`src/rtl/calc_sched.sv`:
```
// Operation scheduler for the UART calculator: captures one parsed request, starts one
// arithmetic unit, waits for its done pulse (div-by-zero and timeout guarded), then hands the result to TX.
module calc_sched #(
  parameter int DW      = 16,
  parameter int TIMEOUT = 255
) (
  input  logic          clk,
  input  logic          rst,
  input  logic          parser_done,
  input  logic [1:0]    op,
  input  logic [DW-1:0] src1,
  input  logic [DW-1:0] src2,
  output logic          busy,
  output logic [3:0]    unit_start,
  output logic [DW-1:0] unit_src1,
  output logic [DW-1:0] unit_src2,
  input  logic [3:0]    unit_done,
  input  logic [31:0]   add_res,
  input  logic [31:0]   sub_res,
  input  logic [31:0]   mul_res,
  input  logic [31:0]   div_res,
  output logic          res_valid,
  input  logic          res_ready,
  output logic [31:0]   res_data,
  output logic [1:0]    res_err,
  output logic          req_drop
);

  // Result handshake: res_valid is a pure function of the registered state, so it never
  // depends on res_ready; a transfer happens on any clk edge where res_valid & res_ready.
  // res_data/res_err are held stable from the rise of res_valid until that transfer.

  typedef enum logic [1:0] {
    S_IDLE  = 2'd0,
    S_ISSUE = 2'd1,
    S_WAIT  = 2'd2,
    S_OUT   = 2'd3
  } state_t;

  localparam logic [15:0] TIMER_LAST = 16'(TIMEOUT - 1);
  localparam logic [1:0]  ERR_OK     = 2'b00;
  localparam logic [1:0]  ERR_DIV0   = 2'b01;
  localparam logic [1:0]  ERR_TMO    = 2'b10;

  state_t        state_q, state_d;
  logic          d1_q, d2_q;
  logic          edge_start;
  logic [1:0]    op_q;
  logic [DW-1:0] src1_q, src2_q;
  logic [15:0]   timer_q;
  logic [31:0]   res_data_q;
  logic [1:0]    res_err_q;
  logic          div_zero;
  logic          sel_done;
  logic          timer_expired;
  logic [31:0]   sel_res;

  assign edge_start    = d1_q & ~d2_q;
  assign div_zero      = (op_q == 2'd3) && (src2_q == '0);
  assign sel_done      = unit_done[op_q];
  assign timer_expired = (timer_q == TIMER_LAST);

  always_comb begin
    sel_res = add_res;
    case (op_q)
      2'd1:    sel_res = sub_res;
      2'd2:    sel_res = mul_res;
      2'd3:    sel_res = div_res;
      default: sel_res = add_res;
    endcase
  end

  always_ff @(posedge clk) begin
    if (rst) begin
      state_q <= S_IDLE;
    end else begin
      state_q <= state_d;
    end
  end

  // Done is tested before the timer so a done on the last WAIT cycle still completes.
  always_comb begin
    state_d = state_q;
    case (state_q)
      S_IDLE:  if (edge_start) state_d = S_ISSUE;
      S_ISSUE: state_d = div_zero ? S_OUT : S_WAIT;
      S_WAIT:  if (sel_done || timer_expired) state_d = S_OUT;
      S_OUT:   if (res_ready) state_d = S_IDLE;
      default: state_d = S_IDLE;
    endcase
  end

  always_comb begin
    busy       = (state_q != S_IDLE);
    res_valid  = (state_q == S_OUT);
    req_drop   = edge_start && (state_q != S_IDLE);
    unit_start = 4'b0000;
    if ((state_q == S_ISSUE) && !div_zero) begin
      unit_start = 4'b0001 << op_q;
    end
  end

  always_ff @(posedge clk) begin
    if (rst) begin
      d1_q       <= 1'b0;
      d2_q       <= 1'b0;
      op_q       <= 2'd0;
      src1_q     <= '0;
      src2_q     <= '0;
      timer_q    <= 16'd0;
      res_data_q <= 32'd0;
      res_err_q  <= ERR_OK;
    end else begin
      d1_q <= parser_done;
      d2_q <= d1_q;
      if ((state_q == S_IDLE) && edge_start) begin
        op_q   <= op;
        src1_q <= src1;
        src2_q <= src2;
      end
      case (state_q)
        S_ISSUE: begin
          timer_q <= 16'd0;
          if (div_zero) begin
            res_data_q <= 32'd0;
            res_err_q  <= ERR_DIV0;
          end
        end
        S_WAIT: begin
          timer_q <= timer_q + 16'd1;
          if (sel_done) begin
            res_data_q <= sel_res;
            res_err_q  <= ERR_OK;
          end else if (timer_expired) begin
            res_data_q <= 32'd0;
            res_err_q  <= ERR_TMO;
          end
        end
        default: begin
        end
      endcase
    end
  end

  assign unit_src1 = src1_q;
  assign unit_src2 = src2_q;
  assign res_data  = res_data_q;
  assign res_err   = res_err_q;

  // At most one unit is ever started, and a stalled result must not move.
  a_start_onehot: assert property (@(posedge clk) $onehot0(unit_start));
  a_res_stable: assert property (@(posedge clk) disable iff (rst)
    (res_valid && !res_ready) |=> (res_valid && $stable(res_data) && $stable(res_err)));

endmodule
```
`config.mk`:
```
export PLATFORM = asap7
export DESIGN_NAME = calc_sched
export DESIGN_NICKNAME = d
export VERILOG_FILES = /design/src/rtl/calc_sched.sv
export SDC_FILE = /design/constraint.sdc
export NUM_CORES = 1
export LEC_CHECK = 0
export BUFFER_PORTS_ARGS = -buffer_cell BUFx2_ASAP7_75t_R
export CAP_MARGIN = 30
export CORE_MARGIN = 1.2
export CORE_UTILIZATION = 40
export CORNER = BC
export DETAILED_ROUTE_END_ITERATION = 16
export GPL_ROUTABILITY_DRIVEN = 0
export PLACE_DENSITY_LB_ADDON = 0.2
export SKIP_CTS_REPAIR_TIMING = 1
export SYNTH_ARGS = -nofsm -noshare
export SYNTH_HDL_FRONTEND = slang
export SYNTH_SLANG_ARGS = --single-unit
```
`constraint.sdc`:
```
# times in ps, capacitances in fF
create_clock -name clk -period 430 [get_ports clk]
set_input_delay 21.5 -clock clk [delete_from_list [all_inputs] [get_ports clk]]
set_output_delay 21.5 -clock clk [all_outputs]
set_load 2 [all_outputs]
```
==> results of run 1 <==
## power groups by stage
stage                     logic, uW  registers (uW)  clock network [uW]
after global routing            282             369                 206
after CTS                       256             367                 197
after floorplan                 197             369                   0
after detailed placement        255             380                   0
after global placement          256             380                   0
final                           269             367                 193
## layout make-up
class | count | area, sq um
clock buffers | 10 | 1.15
clock inverters | 5 | 0.700
inverters | 121 | 5.31
flip-flops and latches | 88 | 25.7
well taps | 102 | 2.97
fillers | 1067 | 89.3
repair buffers | 313 | 22.9
multi-input cells | 406 | 43.1
## kinds of logic (layout without fill, tap and decap cells)
family | count (synthesis) | count (layout) | synth area share, %
AND/OR/NAND/NOR | 208 | 208 | 24.0
flip-flops | 88 | 88 | 32.9
AO/OA/AOI/OAI | 198 | 198 | 31.3
buffers and inverters | 170 | 449 | 11.7
## flip-flops by register name, indices dropped and copies added (netlist names)
signal	flops
d2_q	1
d1_q	1
unit_src1	16
res_data	32
unit_src2	16
res_err	2
state_q	2
op_q	2
timer_q	16
## worst max path at each step
stage | depth (start not counted) | to | slack, ps | start
CTS | 3 | unit_start[1] | 121 | op_q[0]
floorplan | 6 | res_data[19] | 222 | timer_q[5]
global placement | 5 | res_err[0] | 167 | op_q[0]
global route | 3 | unit_start[1] | 109 | op_q[0]
detailed placement | 5 | res_err[0] | 169 | op_q[0]
finish | 3 | unit_start[1] | 124 | op_q[0]
## layout by cell type, fill, tap and decap left out, types with 5 or more instances in the layout
cell      instances
OA211x2          69
OA21x2            8
NOR2x1           46
AOI211x1         35
AO21x1            7
NAND2x1          75
AOI21x1          44
BUFx4             9
AO21x2           30
BUFx3             6
AND2x2           42
BUFx2           307
INVx1           120
OR3x1            14
DFFHQNx1         87
AND3x1            9
AND4x1            5
OR5x1             6
## synthesized netlist by cell type, drive strengths merged
| cell type | n |
|---|---|
| AOI211 | 35 |
| NAND2 | 75 |
| NAND3 | 2 |
| AO32 | 2 |
| OA211 | 69 |
| OAI21 | 2 |
| OA21 | 8 |
| AND2 | 42 |
| AOI21 | 44 |
| OR3 | 15 |
| OR2 | 3 |
| OR4 | 4 |
| AND3 | 9 |
| AND4 | 5 |
| BUF | 49 |
| INV | 121 |
| NOR2 | 46 |
| OR5 | 6 |
| AO221 | 1 |
| DFFHQN | 88 |
| AO21 | 37 |
| AND5 | 1 |
## worst reg2reg max path, stage by stage, from the launching register on
cell,delay (ps)
DFFHQNx2,89
NAND2x1,11
OA211x2,32
OR5x1,34
BUFx3,27
AOI211x1,59
AO21x2,17
## per-stage QoR
step | util [%] | hold WS, ps | worst slack, ps | power, uW
finish | 53.3 | 3.01 | 124 | 830
global route | 53.3 | 0.122 | 109 | 857
CTS | 50.8 | -20.7 | 121 | 820
detailed placement | 49.8 | 35.4 | 169 | 635
global placement | 49.8 | 35.3 | 167 | 636
floorplan | - | 23.7 | 222 | 567
## routing by layer
| metal | vias up | global-route usage (%) |
|---|---|---|
| M1 | 2747 | - |
| M2 | 3490 | 21.3 |
| M3 | 423 | 14.6 |
| M4 | 113 | 4.97 |
| M5 | 0 | 3.40 |
| M6 | 0 | 0 |
| M7 | - | 0 |
==> impl_metrics.env, run 1 <==
export IMPL_drt_iter0_markers=149
export IMPL_fp_coreArea_sq_um=191
export IMPL_m2_length_um=804
export IMPL_rrSetupSlack_ps=154
export IMPL_cts_tree="done"
export IMPL_grt_ovfl_total=0
export IMPL_die_area_sq_um=267
export IMPL_max_freq_mhz=3270
export IMPL_clock_latency_ps=49
export IMPL_status="complete, no violations"
export IMPL_slew_headroom_pct=42.5
export IMPL_clk_pin_slew_ps=21
export IMPL_crit_family="buffers and inverters"
export IMPL_yosysTopAreaCellShare_pct=32.9
export IMPL_finalHoldViolations=0
export IMPL_grt_pass1_vias=6015
export IMPL_hold_depth=3
export IMPL_reg2reg_to="res_data[22]"
export IMPL_placed_cell_area_sq_um=95.2
export IMPL_p_sw_uw=275
export IMPL_reg2reg_depth=6
export IMPL_dp_cells=965
export IMPL_slew_violations=0
export IMPL_max_cap_viol_count=0
export IMPL_rows=51
export IMPL_wl_m4_um=304
export IMPL_fin_area_sq_um=102
export IMPL_hpwl_mm=1.48
export IMPL_firstDrtPassIters=4
export IMPL_grt_pass1_wl_mm=3.04
export IMPL_avgRoutedWirePerCell_um=1.98
export IMPL_nets=1109
export IMPL_routed_top_layer="M5"
export IMPL_yosysSeqAreaShare_pct=32.9
export IMPL_cp_start_kind="flip-flop"
export IMPL_ys_types=25
export IMPL_rr_startpoint="op_q[0]"
export IMPL_numCtsBuffers=9
export IMPL_diodes=0
export IMPL_cts_max_level=3
export IMPL_cp_max_fo=36
export IMPL_synth_top_area_cell="DFFHQNx1"
export IMPL_synth_cell_area_sq_um=77.9
export IMPL_worstSetupPathType="flip-flop to primary output"
export IMPL_yosys_warnings=1
export IMPL_area_growth_pct=30.7
export IMPL_crit_path_max_incr_delay_ps=91
export IMPL_synthesis_nets=834
export IMPL_die_y_um=16.4
export IMPL_io_pins=243
export IMPL_die_w_um=16.4
export IMPL_internal_power_uw=555
export IMPL_p_leak_uw=0.0599
export IMPL_ys_ff_latch=88
export IMPL_yosys_top_cells_area="DFFHQNx1, OA211x2, NAND2x1, AOI211x1, INVx1"
export IMPL_ir_worst_vdd_mv=2.36
export IMPL_hold_start="src2[11]"
export IMPL_grt_total_usage_pct=8.91
export IMPL_rsz0062_at_grt="false"
export IMPL_numPortBuffers=242
export IMPL_syn_inst=664
export IMPL_p_sw_share_pct=33.1
export IMPL_cp_cell_sequence="INVx2 -> AND3x1 -> BUFx2"
export IMPL_syn_avg_cell_area_sq_um=0.117
export IMPL_grt_max_degree=71
export IMPL_crit_path_end_kind="primary output"
export IMPL_hold_path_end="unit_src2[11]"
export IMPL_tightest_slew_ps=184
export IMPL_seqPwrFrac_pct=44.3
export IMPL_setup_violations=0
export IMPL_clock_sinks=88
export IMPL_stdcell_count=1045
export IMPL_period_needed_ps=306
export IMPL_start_util_pct=40.8
export IMPL_num_vias=6773
export IMPL_clk_path_buf_depth=2
export IMPL_cp_num_buf_inv=2
export IMPL_period_share_pct=71.1
export IMPL_antenna_left=0
export IMPL_viasPerCell=6.48
export IMPL_critical_path_slowest_cell="INVx2"
export IMPL_pwr_share_clk_pct=23.3
export IMPL_arrival_ps=284
export IMPL_tns_ps=0
export IMPL_hold_class="input pin to flip-flop"
export IMPL_drive_gt1_share_pct=51.2
export IMPL_cp_required_ps=409
export IMPL_cts_root_buffer="BUFx4"
export IMPL_cellPowerDensity_nw_per_um2=8150
export IMPL_comb_power_share_pct=32.5
export IMPL_drc=0
export IMPL_wl_mm=2.07
export IMPL_wl_m3_um=841
export IMPL_skew_ps=4.08
(Power assumes the default switching activity.)
==> inputs of run 2 (changes only) <==
clock period = 280 ps   (was 430 ps; I/O delays follow)
==> run 2 against run 1 <==
Clock-buffer cell count rose by 3. Largest cell class unchanged. First-iteration DRC count fell by 36%. Clock power rose by 94%. Worst hold slack improved by 1.1 ps.
==> impl_metrics.env, run 2 (same netlist as run 1, synthesis figures left out) <==
export IMPL_comb_power_share_pct=32.0
export IMPL_start_util_pct=40.8
export IMPL_crit_path_max_incr_delay_ps=58
export IMPL_area_growth_pct=36.3
export IMPL_grt_total_usage_pct=8.90
export IMPL_cp_max_fo=11
export IMPL_clock_latency_ps=49
export IMPL_hpwl_mm=1.51
export IMPL_die_area_sq_um=267
export IMPL_reg2reg_to="res_data[31]"
export IMPL_cts_root_buffer="BUFx4"
export IMPL_max_cap_viol_count=0
export IMPL_tightest_slew_ps=161
export IMPL_reg2reg_depth=6
export IMPL_cts_max_level=3
export IMPL_die_w_um=16.4
export IMPL_pwr_share_clk_pct=27.4
export IMPL_multi_input_area_sq_um=43.1
export IMPL_cp_required_ps=266
export IMPL_skew_ps=3.87
export IMPL_rows=51
export IMPL_numPortBuffers=242
export IMPL_final_cell_mix="BUFx2, INVx1, DFFHQNx1"
export IMPL_num_vias=6913
export IMPL_avgRoutedWirePerCell_um=1.91
export IMPL_slew_headroom_pct=49.6
export IMPL_period_share_pct=92.5
export IMPL_final_common_cell="BUFx2"
export IMPL_critical_path_slowest_cell="DFFHQNx1"
export IMPL_arrival_ps=245
export IMPL_antenna_left=0
export IMPL_cellPowerDensity_nw_per_um2=12900
export IMPL_diodes=0
export IMPL_p_sw_share_pct=31.2
export IMPL_hold_depth=5
export IMPL_fp_coreArea_sq_um=191
export IMPL_nets=1158
export IMPL_period_needed_ps=259
export IMPL_numCtsBuffers=9
export IMPL_tns_ps=0
export IMPL_rrSetupSlack_ps=34
export IMPL_slew_violations=0
export IMPL_wl_mm=2.09
export IMPL_rsz0062_at_grt="false"
export IMPL_fillerInstances=1029
export IMPL_cts_tree="done"
export IMPL_drc=0
export IMPL_grt_pass1_wl_mm=3.03
export IMPL_internal_power_uw=942
export IMPL_p_sw_uw=427
export IMPL_clk_path_buf_depth=2
export IMPL_rr_startpoint="op_q[1]"
export IMPL_setup_violations=0
export IMPL_grt_pass1_vias=5961
export IMPL_critPathLaunch="state_q[0]"
export IMPL_worstSetupPathType="flip-flop to primary output"
export IMPL_clk_pin_slew_ps=21
export IMPL_firstDrtPassIters=3
export IMPL_seqPwrFrac_pct=40.6
export IMPL_largest_register_ffs=32
export IMPL_grt_ovfl_total=0
export IMPL_crit_end="unit_start[0]"
export IMPL_drt_iter0_markers=95
export IMPL_ir_worst_vdd_mv=4.39
export IMPL_finalHoldViolations=0
export IMPL_hold_class="input pin to flip-flop"
export IMPL_status="complete, no violations"
export IMPL_grt_max_degree=70
export IMPL_cp_start_kind="flip-flop"
export IMPL_seq_area_sq_um=25.7
export IMPL_crit_path_end_kind="primary output"
export IMPL_drive_gt1_share_pct=53.7
export IMPL_hold_ws_ps=4.15
export IMPL_die_y_um=16.4
export IMPL_io_pins=243
export IMPL_max_freq_mhz=3860
export IMPL_viasPerCell=6.31
export IMPL_clock_sinks=88
export IMPL_cp_cell_sequence="INVx1 -> NAND2x1 -> AOI21x1 -> AND3x1 -> BUFx2"
export IMPL_p_leak_uw=0.0635
## run 2: cell types whose count changed in the layout (fill, tap and decap cells not counted)
cell,before,now
CKINVDCx6p67,1,0
BUFx24,0,2
INVx6,0,1
BUFx12,1,0
BUFx4f,0,1
BUFx6f,0,4
INVx3,2,0
BUFx3,6,8
BUFx2,307,351
## run 2: per-layer routing
layer	track usage, %	up-vias	routed length (um)
M7	0	-	0
M6	0	0	0
M5	4.06	0	129
M4	4.50	119	298
M3	14.4	422	851
M2	21.3	3526	809
M1	-	2846	-
## run 2: worst max-delay path, delay by kind of cell, from the launching register on
family	cells	cell delay (ps)
DFF	1	58
AOI/OAI and AO/OA	1	26
and+or+nand+nor	2	54
buffers and inverters	2	57
## run 2: how the worst min path moves through the flow
stage,from,to,slack [ps]
CTS,parser_done,d1_q,-28
finish,res_ready,state_q[1],4
global placement,parser_done,d1_q,28
global route,res_ready,state_q[1],1
floorplan,parser_done,d1_q,16
detailed placement,parser_done,d1_q,28
## run 2: cell type report
type	instances	share of cell area, %
Clock buffer	13	1.87
Clock inverter	3	0.302
Inverter	121	5.00
Multi-Input combinational cell	406	40.6
Sequential cell	88	24.2
Tap cell	102	2.80
Timing Repair Buffer	362	25.2
## run 2: power by group through the flow
stage | Clock (uW) | Combinational (uW) | Sequential [uW]
3_3_place_gp | 0 | 404 | 576
4_1_cts | 381 | 405 | 556
2_1_floorplan | 0 | 303 | 567
3_5_place_dp | 0 | 403 | 575
5_1_grt | 395 | 459 | 559
6_report | 375 | 438 | 556
## run 2: metrics by stage
step	setup slack, ps	instance area, sq um	cells	util (%)	total power, uW
2_1_floorplan	72.5	77.9	664	-	870
3_3_place_gp	37.1	96.0	971	50.2	980
3_5_place_dp	35.9	96.0	971	50.2	979
4_1_cts	20.7	98.3	987	51.4	1340
5_1_grt	9.69	106	1095	55.6	1410
6_report	20.9	106	1095	55.6	1370
==> inputs of run 3 (changes only) <==
clock period = 285 ps   (was 280 ps; I/O delays follow)
==> run 3 against run 2 <==
Via count about the same. Power down 1.9%. Global-route usage up 0.14 points. Non-clock buffer count down 4. First-iteration DRC count up 58%. Utilization about the same. Setup slack worse by 6.0 ps. Register-to-register slack better by 4 ps. Clock skew up 0.27 ps. Critical endpoint is now unit_start[1]. Highest routed layer unchanged.
==> impl_metrics.env, run 3 (same netlist as run 1, synthesis figures left out) <==
export IMPL_status="complete, no violations"
export IMPL_cellPowerDensity_nw_per_um2=12700
export IMPL_numCtsBuffers=9
export IMPL_fin_area_sq_um=106
export IMPL_arrival_ps=256
export IMPL_drive_gt1_share_pct=53.5
export IMPL_clock_sinks=88
export IMPL_seq_area_sq_um=25.7
export IMPL_max_freq_mhz=3700
export IMPL_period_needed_ps=270
export IMPL_clk_path_buf_depth=2
export IMPL_clock_latency_ps=50
export IMPL_tns_ps=0
export IMPL_drc=0
export IMPL_crit_end="unit_start[1]"
export IMPL_clk_pin_slew_ps=22
export IMPL_rows=51
export IMPL_die_w_um=16.4
export IMPL_cp_required_ps=271
export IMPL_critPathLaunch="op_q[0]"
export IMPL_reg2reg_to="res_data[25]"
export IMPL_num_vias=6911
export IMPL_grt_pass1_wl_mm=3.08
export IMPL_viasPerCell=6.33
export IMPL_numPortBuffers=242
export IMPL_hold_start="res_ready"
export IMPL_final_cell_mix="BUFx2, INVx1, DFFHQNx1"
export IMPL_cts_tree="done"
export IMPL_rr_startpoint="timer_q[5]"
export IMPL_period_share_pct=94.8
export IMPL_rsz0062_at_grt="false"
export IMPL_worstSetupPathType="flip-flop to primary output"
export IMPL_cts_max_level=3
export IMPL_finalHoldViolations=0
export IMPL_skew_ps=4.14
export IMPL_grt_ovfl_total=0
export IMPL_hold_class="input pin to flip-flop"
export IMPL_die_area_sq_um=267
export IMPL_io_pins=243
export IMPL_grt_total_usage_pct=9.04
export IMPL_tightest_slew_ps=189
export IMPL_drt_iter0_markers=150
export IMPL_setup_violations=0
export IMPL_slew_headroom_pct=40.9
export IMPL_grt_pass1_vias=6151
export IMPL_multi_input_area_sq_um=43.1
export IMPL_start_util_pct=40.8
export IMPL_avgRoutedWirePerCell_um=1.91
export IMPL_diodes=0
export IMPL_die_y_um=16.4
export IMPL_fin_ws_ps=14.8
export IMPL_area_growth_pct=36.2
export IMPL_crit_path_end_kind="primary output"
export IMPL_grt_max_degree=100
export IMPL_ir_worst_vdd_mv=5.32
export IMPL_cts_root_buffer="BUFx4"
export IMPL_largest_register_ffs=32
export IMPL_final_common_cell="BUFx2"
export IMPL_cp_start_kind="flip-flop"
export IMPL_firstDrtPassIters=4
export IMPL_placed_cell_area_sq_um=95.8
export IMPL_fillerInstances=1069
export IMPL_rrSetupSlack_ps=39
export IMPL_pre_cts_ws_ps=38.1
export IMPL_wl_mm=2.08
export IMPL_reg2reg_depth=5
export IMPL_hpwl_mm=1.49
export IMPL_nets=1154
export IMPL_p_leak_uw=0.0630
export IMPL_antenna_left=0
export IMPL_p_total_uw=1340
export IMPL_cp_max_fo=99
export IMPL_max_cap_viol_count=0
export IMPL_slew_violations=0
export IMPL_fp_coreArea_sq_um=191
==> run 3: cell count changes in the layout (fill, tap and decap cells not counted) <==
cell | before | now
INVx6 | 1 | 0
BUFx6f | 4 | 2
BUFx4f | 1 | 0
INVx5 | 2 | 1
CKINVDCx5p33 | 0 | 2
INVx3 | 0 | 2
BUFx2 | 351 | 347
BUFx3 | 8 | 9
==> run 3: metal layers <==
layer	up-vias	track usage (%)	wire length [um]
M7	-	0	0
M6	0	0	0
M5	0	3.55	115
M4	117	5.33	300
M3	434	15.0	853
M2	3522	21.0	815
M1	2838	-	-
==> run 3: through the flow <==
step | cells | utilization, % | hold WS, ps
2_1_floorplan | 664 | - | 16.4
3_3_place_gp | 970 | 50.1 | 28.1
3_5_place_dp | 970 | 50.1 | 28.4
4_1_cts | 986 | 51.5 | -28.8
5_1_grt | 1091 | 55.5 | 0.843
6_report | 1091 | 55.5 | 3.28
==> run 3: area by class of cell <==
cell class                 instances  area share, %
tap                              102           2.80
multi-input combinational        406           40.6
clock inverter                     5          0.838
inverter                         121           5.00
clock buffer                      11           1.69
sequential                        88           24.2
timing repair buffer             358           24.9
==> run 3: worst max-delay path: stages, from the launching register on <==
cell	delay, ps
DFFHQNx2	58
BUFx6f	31
INVx2	17
BUFx3	30
AND3x1	23
BUFx2	17
==> run 3: power breakdown <==
| part | internal [uW] | switching [uW] |
|---|---|---|
| Clock | 182 | 184 |
| Sequential | 515 | 30.0 |
| Combinational | 220 | 211 |
| Total | 917 | 425 |
==> run 3: how the worst min path moves through the flow <==
stage | to | slack [ps] | depth (start not counted)
2_1_floorplan | d1_q | 16 | 1
3_3_place_gp | d1_q | 28 | 2
3_5_place_dp | d1_q | 28 | 2
4_1_cts | d1_q | -29 | 2
5_1_grt | state_q[1] | 0.8 | 5
6_report | state_q[1] | 3 | 5
